$ cat src/rtl/alu.sv
// rtl/alu.sv - registered 8-op ALU with zero flag and optional signed-overflow flag (ALU_OVERFLOW_EN)
module alu #(
    parameter int WIDTH = 32
) (
    input  logic             clk,
    input  logic             reset,
    input  logic [WIDTH-1:0] A,
    input  logic [WIDTH-1:0] B,
    input  logic [2:0]       ctrl,
    output logic [WIDTH-1:0] out,
    output logic             zero,
    output logic             overflow
);

    // ctrl[2] selects inverted B and supplies the carry-in, so 110 and 111 both see A - B
    logic [WIDTH-1:0] b_eff;
    logic [WIDTH-1:0] sum;
    logic             add_ovf;
    logic             slt;
    logic [WIDTH-1:0] result;
    logic             ovf_next;

    // shared adder; the carry-out is simply not kept, so the result wraps
    always_comb begin
        b_eff   = ctrl[2] ? ~B : B;
        sum     = A + b_eff + {{(WIDTH-1){1'b0}}, ctrl[2]};
        // signed overflow: both addend signs agree but the sum sign differs
        add_ovf = (A[WIDTH-1] == b_eff[WIDTH-1]) && (sum[WIDTH-1] != A[WIDTH-1]);
        // sign of A - B corrected by overflow gives a true signed less-than
        slt     = sum[WIDTH-1] ^ add_ovf;
    end

    // operation select; logical ops never touch the adder path
    always_comb begin
        result = '0;
        case (ctrl)
            3'b000:  result = A & B;
            3'b001:  result = A | B;
            3'b010:  result = sum;
            3'b011:  result = A ^ B;
            3'b100:  result = A & ~B;
            3'b101:  result = A | ~B;
            3'b110:  result = sum;
            3'b111:  result = {{(WIDTH-1){1'b0}}, slt};
            default: result = '0;
        endcase
        // only add (010) and sub (110) report overflow; SLT does not
        ovf_next = (ctrl[1:0] == 2'b10) ? add_ovf : 1'b0;
    end

    // result and zero flag registered together so zero always tracks out
    always_ff @(posedge clk or posedge reset) begin
        if (reset) begin
            out  <= '0;
            zero <= 1'b1;
        end else begin
            out  <= result;
            zero <= (result == '0);
        end
    end

`ifdef ALU_OVERFLOW_EN
    // registered signed-overflow flag
    always_ff @(posedge clk or posedge reset) begin
        if (reset) begin
            overflow <= 1'b0;
        end else begin
            overflow <= ovf_next;
        end
    end
`else
    // overflow reporting compiled out; port kept for a stable interface
    assign overflow = 1'b0;

    logic unused_ovf;
    assign unused_ovf = ovf_next;
`endif

endmodule

$ cat config.mk
export PLATFORM = asap7
export DESIGN_NAME = alu
export DESIGN_NICKNAME = d
export VERILOG_FILES = /design/src/rtl/alu.sv
export SDC_FILE = /design/constraint.sdc
export NUM_CORES = 1
export LEC_CHECK = 0
export CORE_ASPECT_RATIO = 0.75
export CORE_MARGIN = 2.5
export CORE_UTILIZATION = 45
export CORNER = TC
export CTS_BUF_LIST = BUFx16f_ASAP7_75t_R
export DETAILED_ROUTE_END_ITERATION = 7
export DONT_BUFFER_PORTS = 1
export GPL_ROUTABILITY_DRIVEN = 0
export SLEW_MARGIN = 10
export SYNTH_ARGS = -nofsm -noshare
export SYNTH_HDL_FRONTEND = slang
export SYNTH_SLANG_ARGS = --single-unit
$ cat constraint.sdc
# times in ps, capacitances in fF
create_clock -name clk -period 1030 [get_ports clk]
set_input_delay 51.5 -clock clk [delete_from_list [all_inputs] [get_ports clk]]
set_output_delay 51.5 -clock clk [all_outputs]
set_load 3 [all_outputs]
==> results of run 1 <==
per-layer routing:
metal,wire length (µm),vias to the layer above,global-route usage (%)
M1,-,3825,-
M2,1406,5704,22.77
M3,1282,773,13.11
M4,547,70,3.254
M5,134,2,2.125
M6,3,0,0
M7,0,-,0
registers in the layout (all words and copies together) (netlist names):
name  flops
out      32
zero      1
power groups by stage:
stage / Combinational, W / Sequential, W / Clock, W
after floorplan: 0.000130 / 0.0000401 / 0
final: 0.000130 / 0.0000398 / 0.0000486
after CTS: 0.000130 / 0.0000399 / 0.0000491
after global routing: 0.000136 / 0.0000400 / 0.0000504
after global placement: 0.000130 / 0.0000403 / 0
after detailed placement: 0.000130 / 0.0000403 / 0
through the flow:
| step | std cells | power [W] |
|---|---|---|
| 4_1_cts | 1129 | 0.0002189 |
| 3_5_place_dp | 1122 | 0.0001701 |
| 3_3_place_gp | 1122 | 0.0001698 |
| 6_report | 1129 | 0.0002187 |
| 5_1_grt | 1129 | 0.0002269 |
| 2_1_floorplan | 1117 | 0.0001702 |
cells in the mapped netlist, drive strengths merged (4+ instances only):
| library cell | instances |
|---|---|
| NAND2 | 51 |
| AOI22 | 17 |
| OA21 | 27 |
| XOR2 | 34 |
| MAJ | 24 |
| INV | 110 |
| AO211 | 13 |
| NOR3 | 9 |
| AOI211 | 7 |
| OR2 | 27 |
| AND2 | 69 |
| AO22 | 14 |
| AND3 | 61 |
| OA211 | 68 |
| OA31 | 8 |
| DFFASRHQN | 33 |
| OAI21 | 20 |
| XNOR2 | 17 |
| AO31 | 14 |
| OR4 | 22 |
| AND4 | 13 |
| AOI21 | 23 |
| AO21 | 112 |
| AO32 | 33 |
| NAND3 | 12 |
| AO221 | 33 |
| BUF | 102 |
| OR3 | 60 |
| OA22 | 4 |
| NOR2 | 33 |
kinds of logic after synthesis:
| logic type | count (synthesis) | share of synthesized area, % |
|---|---|---|
| adders and majority gates | 25 | 2.777 |
| buffers and inverters | 212 | 10.85 |
| DFF | 33 | 10.36 |
| xor gates and xnor gates | 51 | 6.810 |
| and+or+nand+nor | 362 | 28.10 |
| AOI/OAI and AO/OA | 400 | 41.03 |
| other | 2 | 0.07245 |
final timing paths:
check                         from       to  slack, ps  cells past startpoint
worst max-delay path       ctrl[2]     zero        346                     13
worst min-delay path         A[10]  out[10]         28                      1
max in group asynchronous    reset     zero        945                      2
min in group asynchronous    reset   out[6]         29                      2
area by class of cell:
| type | instances | share of cell area, % |
|---|---|---|
| multi-input combinational | 838 | 79.85 |
| sequential | 33 | 10.51 |
| inverter | 110 | 4.091 |
| tap | 102 | 2.499 |
| clock buffer | 5 | 1.347 |
| tie | 34 | 1.249 |
| timing repair buffer | 5 | 0.3675 |
| clock inverter | 2 | 0.08574 |
==> results.sh, run 1 <==
export IMPL_ys_seq_area_share_pct=10.36
export IMPL_die_area_um2=458.8
export IMPL_diodes=0
export IMPL_maxSlewViolCount=0
export IMPL_start_util_pct=46.53
export IMPL_via_count=10370
export IMPL_outcome="complete, no violations"
export IMPL_startpoint_type="input port"
export IMPL_rsz0062_at_grt="no"
export IMPL_critical_path_class="input port to register"
export IMPL_htreeDepth=2
export IMPL_io_pins=103
export IMPL_p_comb_share_pct=59.6
export IMPL_viasPerCell=9.189
export IMPL_synth_top_area_share_pct=10.36
export IMPL_ir_worst_vdd_v=0.0007028
export IMPL_multi_input_area_um2=95.05
export IMPL_clk_path_buf_depth=2
export IMPL_ctsResizeCount=0
export IMPL_synthArstFlopShare_pct=100.0
export IMPL_dp_final_hpwl_mm=2.553
export IMPL_post_drt_wl_per_cell_um=2.988
export IMPL_place_ws_ps=347.9
export IMPL_power_switching_w=0.00008807
export IMPL_routed_wl_mm=3.374
export IMPL_p_sw_share_pct=40.27
export IMPL_synth_area_um2=120.8
export IMPL_grt_overflow=0
export IMPL_rows=51
export IMPL_nFillCells=1408
export IMPL_first_pass_iters=4
export IMPL_ys_warn_count=1
export IMPL_setup_tns_ps=0
export IMPL_p_seq_share_pct=18.2
export IMPL_port_buffers=0
export IMPL_clkPwrFrac_pct=22.2
export IMPL_worst_pin_slew_ps=184.5
export IMPL_dieHeight_um=19.19
export IMPL_synth_area_leader_cell="DFFASRHQNx1"
export IMPL_drv_cap=0
export IMPL_yosys_top_cells_area="DFFASRHQNx1 10%, AO21x1 8.0%, OA211x2 6.6%"
export IMPL_holdWs_ps=28.50
export IMPL_ys_ff_latch=33
export IMPL_timing_final_crit_share_pct=66.43
export IMPL_avgSynthCellArea_um2=0.1113
export IMPL_fmax_ghz=1.461
export IMPL_critical_path_top_delay_family="compound AO/OA/AOI/OAI gates"
export IMPL_fp_coreArea_um2=259.5
export IMPL_crit_chain="INVx4 > BUFx3 > AO31x2 > AO21x1 > AO32x1 > AO221x1 > OAI21x1 > OA211x2 > OA31x2 > AO221x1 > OR5x1 > OR4x1 > NOR3x1"
export IMPL_crit_fanout=87
export IMPL_cp_arrival_ps=702
export IMPL_mostFrequentLayoutCell="AO21x1"
export IMPL_synth_cell_types=49
export IMPL_cpPeakStageDelay_ps=87
export IMPL_clock_sinks=33
export IMPL_path_buf_inv=2
export IMPL_cts_inserted_buffers=5
export IMPL_synth_flop_cell="DFFASRHQNx1"
export IMPL_dpl_cell_area_um2=117.3
export IMPL_syn_inst=1085
export IMPL_p_per_area_mw_per_mm2=1838
export IMPL_gr_usage_all_layers_pct=8.383
export IMPL_postCtsSetupRepairBufs=0
export IMPL_path_clk_slew_ps=9
export IMPL_grt_pass1_wl_mm=4.924
export IMPL_critPathRequiredTime_ps=1048
export IMPL_regArea_um2=12.51
export IMPL_end_kind="register"
export IMPL_setup_viol=0
export IMPL_grt_max_degree=100
export IMPL_first_global_vias=8392
export IMPL_final_cell_mix="111 x AO21x1, 109 x INVx1, 69 x AND2x2"
export IMPL_finalHoldViolCount=0
export IMPL_power_leakage_nw=84.55
export IMPL_syn_to_final_growth_pct=-1.425
export IMPL_internal_power_w=0.0001306
export IMPL_drtIter0Drc=382
export IMPL_fin_ws_ps=345.7
export IMPL_fin_util_pct=45.87
export IMPL_drtAntennaViolNets=0
export IMPL_finalInstanceArea_um2=119.0
export IMPL_die_w_um=23.92
export IMPL_layout_min_cycle_time_ps=684.3
export IMPL_slowest_stage="BUFx3"
export IMPL_remaining_drc_errors=0
export IMPL_nets=1097
export IMPL_layout_drive_gt1_share_pct=31.26
export IMPL_min_path_type="input port to register"
export IMPL_cts_root_buffer="BUFx16f"
export IMPL_cpMostUsedCell="AO221x1"
export IMPL_cts_tree="built"
export IMPL_slew_headroom_pct=42.33
export IMPL_ctsHoldBuffers=0
Note: power is estimated with default switching activity, not from simulation.
==> inputs of run 2 (changes only) <==
==> constraint.sdc (replaced) <==
# times in ps, capacitances in fF
create_clock -name clk -period 620 [get_ports clk]
set_input_delay 31 -clock clk [delete_from_list [all_inputs] [get_ports clk]]
set_output_delay 31 -clock clk [all_outputs]
set_load 3 [all_outputs]
==> run 2 against run 1 <==
Largest cell class unchanged; global-route usage barely moved; routed wire length fell by 0.18%; final cell count did not move; non-clock buffer count rose by 1; critical path type unchanged; largest power group unchanged; count of clock-buffer cells in the layout did not move; setup slack got worse by 270 ps; sequential power rose by 66%; flip-flop and latch count did not move; first-iteration DRC count rose by 24%; clock power rose by 65%; core utilization rose by 0.20 points.
==> results.sh, run 2 (synthesis gave the netlist of run 1 again) <==
export IMPL_outcome="complete, no violations"
export IMPL_startpoint_type="input port"
export IMPL_first_pass_iters=6
export IMPL_cts_root_buffer="BUFx16f"
export IMPL_drtIter0Drc=474
export IMPL_final_cell_mix="111 x AO21x1, 108 x INVx1, 69 x AND2x2"
export IMPL_clock_sinks=33
export IMPL_grt_pass1_wl_mm=4.947
export IMPL_largest_reg_flops=32
export IMPL_rsz0062_at_grt="no"
export IMPL_grt_overflow=0
export IMPL_crit_fanout=107
export IMPL_dieHeight_um=19.19
export IMPL_nets=1098
export IMPL_clkPwrFrac_pct=22.0
export IMPL_setup_viol=0
export IMPL_multi_input_area_um2=95.06
export IMPL_cts_tree="built"
export IMPL_cp_arrival_ps=558
export IMPL_post_drt_wl_per_cell_um=2.983
export IMPL_htreeDepth=2
export IMPL_path_buf_inv=2
export IMPL_p_per_area_mw_per_mm2=3043
export IMPL_p_seq_share_pct=18.2
export IMPL_postCtsSetupRepairBufs=0
export IMPL_p_sw_share_pct=40.27
export IMPL_diodes=0
export IMPL_ir_worst_vdd_v=0.001550
export IMPL_cpPeakStageDelay_ps=75
export IMPL_fmax_ghz=1.852
export IMPL_worst_pin_slew_ps=195.0
export IMPL_internal_power_w=0.0002172
export IMPL_mostFrequentLayoutCell="AO21x1"
export IMPL_timing_final_crit_share_pct=87.08
export IMPL_ctsHoldBuffers=0
export IMPL_top_register="out"
export IMPL_power_switching_w=0.0001465
export IMPL_die_w_um=23.92
export IMPL_nFillCells=1396
export IMPL_finalHoldViolCount=0
export IMPL_critical_path_top_delay_family="compound AO/OA/AOI/OAI gates"
export IMPL_port_buffers=0
export IMPL_first_global_vias=8549
export IMPL_layout_drive_gt1_share_pct=31.45
export IMPL_min_path_type="input port to asynchronous set/reset pin"
export IMPL_maxSlewViolCount=0
export IMPL_viasPerCell=9.182
export IMPL_layout_min_cycle_time_ps=539.9
export IMPL_p_comb_share_pct=59.8
export IMPL_gr_usage_all_layers_pct=8.390
export IMPL_remaining_drc_errors=0
export IMPL_slowest_stage="OA211x2"
export IMPL_power_w=0.0003638
export IMPL_path_clk_slew_ps=9
export IMPL_io_pins=103
export IMPL_drv_cap=0
export IMPL_slew_headroom_pct=39.05
export IMPL_ctsResizeCount=0
export IMPL_die_area_um2=458.8
export IMPL_power_leakage_nw=85.19
export IMPL_end_kind="register"
export IMPL_largestRegisters="out: 32 flops, zero: 1 flops"
export IMPL_fp_coreArea_um2=259.5
export IMPL_regArea_um2=12.51
export IMPL_critical_path_class="input port to register"
export IMPL_critPathRequiredTime_ps=638
export IMPL_rows=51
export IMPL_syn_to_final_growth_pct=-0.9905
export IMPL_via_count=10370
export IMPL_dpl_cell_area_um2=117.9
export IMPL_routed_wl_mm=3.368
export IMPL_crit_chain="CKINVDCx16 > BUFx10 > OA211x2 > OAI21x1 > AO32x1 > AO221x1 > AOI21x1 > OA211x2 > OR3x1 > AO221x1 > OR4x1 > OR4x1 > NOR3x1"
export IMPL_dp_final_hpwl_mm=2.562
export IMPL_cts_inserted_buffers=5
export IMPL_drtAntennaViolNets=0
export IMPL_grt_max_degree=108
export IMPL_start_util_pct=46.53
export IMPL_clk_path_buf_depth=2
export IMPL_finalInstanceArea_um2=119.6
-- run 2: per-layer routing --
metal / track usage (%) / wire length (µm)
M7: 0 / 0
M6: 0 / 0
M5: 2.344 / 145
M4: 3.627 / 546
M3: 13.62 / 1320
M2: 21.68 / 1356
-- run 2: stage by stage --
| step | hold WS (ps) | setup WS, ps | utilization [%] | std cells | setup TNS, ps |
|---|---|---|---|---|---|
| 2_1_floorplan | 57.18 | -24.34 | - | 1117 | -24.34 |
| 6_report | 9.403 | 80.11 | 46.07 | 1129 | 0 |
| 5_1_grt | 8.642 | 67.03 | 46.07 | 1129 | 0 |
| 4_1_cts | 8.221 | 93.35 | 46.07 | 1129 | 0 |
| 3_5_place_dp | 50.82 | 49.26 | 45.43 | 1123 | 0 |
| 3_3_place_gp | 50.73 | 50.86 | 45.43 | 1123 | 0 |
-- run 2: power groups by stage --
stage | combinational (W) | clock (W) | sequential, W
2_1_floorplan | 0.000222 | 0 | 0.0000666
3_3_place_gp | 0.000216 | 0 | 0.0000669
3_5_place_dp | 0.000216 | 0 | 0.0000669
4_1_cts | 0.000217 | 0.0000809 | 0.0000662
5_1_grt | 0.000227 | 0.0000829 | 0.0000665
6_report | 0.000218 | 0.0000802 | 0.0000661
-- run 2: final cells by class --
class,count,share of cell area (%)
tie cells,34,1.244
clock inverters,1,0.04878
flip-flops and latches,33,10.46
inverters,110,4.366
clock buffers,5,1.341
repair buffers,6,0.5366
multi-input cells,838,79.51
well taps,102,2.488
-- run 2: final timing paths --
check | end | cells past startpoint | start
max in group asynchronous | zero | 2 | reset
min in group clk | out[10] | 1 | A[10]
worst min-delay path | out[9] | 2 | reset
worst max-delay path | zero | 13 | ctrl[2]
==> inputs of run 3 (changes only) <==
--- a/config.mk
+++ b/config.mk
@@ -6,10 +6,10 @@
 export NUM_CORES = 1
 export LEC_CHECK = 0
 export CORE_ASPECT_RATIO = 0.75
-export CORE_MARGIN = 2.5
+export CORE_MARGIN = 1.2
 export CORE_UTILIZATION = 45
 export CORNER = TC
-export CTS_BUF_LIST = BUFx16f_ASAP7_75t_R
+export CTS_BUF_LIST = BUFx2_ASAP7_75t_R
 export DETAILED_ROUTE_END_ITERATION = 7
 export DONT_BUFFER_PORTS = 1
 export GPL_ROUTABILITY_DRIVEN = 0
==> run 3 against run 2 <==
Setup slack improved by 6.9 ps; clock power is 59% lower; fmax is 1.3% higher; die area shrank 23%; count of clock-buffer cells in the layout increased by 2; critical path depth unchanged; critical endpoint unchanged; largest cell class unchanged; worst hold slack worse by 6.9 ps.
==> results.sh, run 3 (synthesis gave the netlist of run 1 again) <==
export IMPL_syn_to_final_growth_pct=-0.9184
export IMPL_drtAntennaViolNets=0
export IMPL_path_clk_slew_ps=30
export IMPL_outcome="complete, no violations"
export IMPL_largestRegisters="out: 32 flops, zero: 1 flops"
export IMPL_finalHoldViolCount=0
export IMPL_slowest_stage="AOI211x1"
export IMPL_timing_final_crit_share_pct=85.96
export IMPL_rows=51
export IMPL_post_drt_wl_per_cell_um=2.864
export IMPL_remaining_drc_errors=0
export IMPL_mostFrequentLayoutCell="AO21x1"
export IMPL_largest_reg_flops=32
export IMPL_critPathLaunch="ctrl[2]"
export IMPL_p_per_area_mw_per_mm2=2646
export IMPL_ctsResizeCount=0
export IMPL_port_buffers=0
export IMPL_power_leakage_nw=84.38
export IMPL_critical_path_class="input port to register"
export IMPL_endpoint="zero"
export IMPL_first_global_vias=8682
export IMPL_ctsHoldBuffers=13
export IMPL_io_pins=103
export IMPL_worst_pin_slew_ps=227.6
export IMPL_holdWs_ps=2.474
export IMPL_dieHeight_um=16.59
export IMPL_cts_tree="built"
export IMPL_layout_drive_gt1_share_pct=32.50
export IMPL_routed_wl_mm=3.279
export IMPL_grt_pass1_wl_mm=4.926
export IMPL_grt_overflow=0
export IMPL_path_depth=13
export IMPL_setup_viol=0
export IMPL_ir_worst_vdd_v=0.0005960
export IMPL_die_area_um2=353.5
export IMPL_fmax_ghz=1.876
export IMPL_end_kind="register"
export IMPL_drv_cap=0
export IMPL_die_w_um=21.32
export IMPL_maxSlewViolCount=0
export IMPL_crit_fanout=107
export IMPL_clk_path_buf_depth=2
export IMPL_cts_root_buffer="BUFx2"
export IMPL_top_register="out"
export IMPL_critical_path_top_delay_family="compound AO/OA/AOI/OAI gates"
export IMPL_min_path_type="input port to register"
export IMPL_drtIter0Drc=334
export IMPL_via_count=10400
export IMPL_place_ws_ps=52.22
export IMPL_start_util_pct=46.53
export IMPL_cts_inserted_buffers=5
export IMPL_crit_chain="CKINVDCx16 > BUFx10 > AO31x2 > AO21x1 > AO32x1 > AOI211x1 > NAND2x1 > AOI211x1 > OA211x2 > OR4x1 > OA21x2 > OR4x1 > NOR3x1"
export IMPL_path_buf_inv=2
export IMPL_fin_ws_ps=87.03
export IMPL_critPathRequiredTime_ps=653
export IMPL_diodes=0
export IMPL_viasPerCell=9.079
export IMPL_nFillCells=1475
export IMPL_clock_sinks=33
export IMPL_first_pass_iters=4
export IMPL_dp_final_hpwl_mm=2.447
export IMPL_grt_max_degree=108
export IMPL_gr_usage_all_layers_pct=10.73
export IMPL_cp_arrival_ps=566
export IMPL_final_cell_mix="111 x AO21x1, 108 x INVx1, 69 x AND2x2"
export IMPL_layout_min_cycle_time_ps=533.0
export IMPL_slew_headroom_pct=28.87
export IMPL_nets=1112
export IMPL_postCtsSetupRepairBufs=0
export IMPL_fp_coreArea_um2=259.5
export IMPL_cpPeakStageDelay_ps=61
export IMPL_startpoint_type="input port"
export IMPL_rsz0062_at_grt="no"
export IMPL_htreeDepth=2
## run 3: cell types whose count changed in the layout (fill, tap and decap cells not counted), sizes merged
cell  delta
BUF     +16
## run 3: metal layers
| layer | routed length (µm) | vias to the layer above | GRT usage (%) | part of all wire (%) |
|---|---|---|---|---|
| M2 | 1324 | 5704 | 27.28 | 40 |
| M3 | 1327 | 775 | 17.83 | 40 |
| M6 | 0 | 0 | 0 | 0 |
| M7 | 0 | - | 0 | 0 |
| M1 | - | 3857 | - | - |
| M4 | 543 | 57 | 5.637 | 17 |
| M5 | 85 | 2 | 2.024 | 2.6 |
## run 3: worst min path at each step
stage | end | slack, ps | from | depth (start not counted)
2_1_floorplan | out[0] | 57 | B[0] | 2
3_3_place_gp | out[10] | 50 | A[10] | 1
3_5_place_dp | out[10] | 50 | A[10] | 1
4_1_cts | out[8] | 2 | A[8] | 2
5_1_grt | out[8] | 0.7 | A[8] | 2
6_report | out[8] | 2 | A[8] | 2
## run 3: cell type report
class / instances / area (µm²) / share of cell area [%]
Timing Repair Buffer: 20 / 1.793 / 1.499
Sequential cell: 33 / 12.51 / 10.46
Tap cell: 102 / 2.974 / 2.486
Tie cell: 34 / 1.487 / 1.243
Multi-Input combinational cell: 838 / 95.06 / 79.45
Inverter: 110 / 5.220 / 4.363
Clock inverter: 1 / 0.08748 / 0.07312
Clock buffer: 7 / 0.5103 / 0.4265
## run 3: where the power goes
part	leakage [nW]	internal, W	total [W]	switching (W)
sequential	5.79	0.0000626	0.0000652	0.00000260
clock	0.580	0.0000121	0.0000328	0.0000207
combinational	78.0	0.0000993	0.000219	0.000119
## run 3: metrics by stage
step                total power (W)  utilization (%)  setup TNS [ps]  instances  cell area, µm²
floorplan                 0.0002882                -          -24.34       1117           124.8
global placement          0.0002819            45.51               0       1124           118.1
detailed placement        0.0002823            45.51               0       1124           118.1
CTS                       0.0003155            46.10               0       1145           119.6
global route              0.0003286            46.10               0       1145           119.6
finish                    0.0003166            46.10               0       1145           119.6
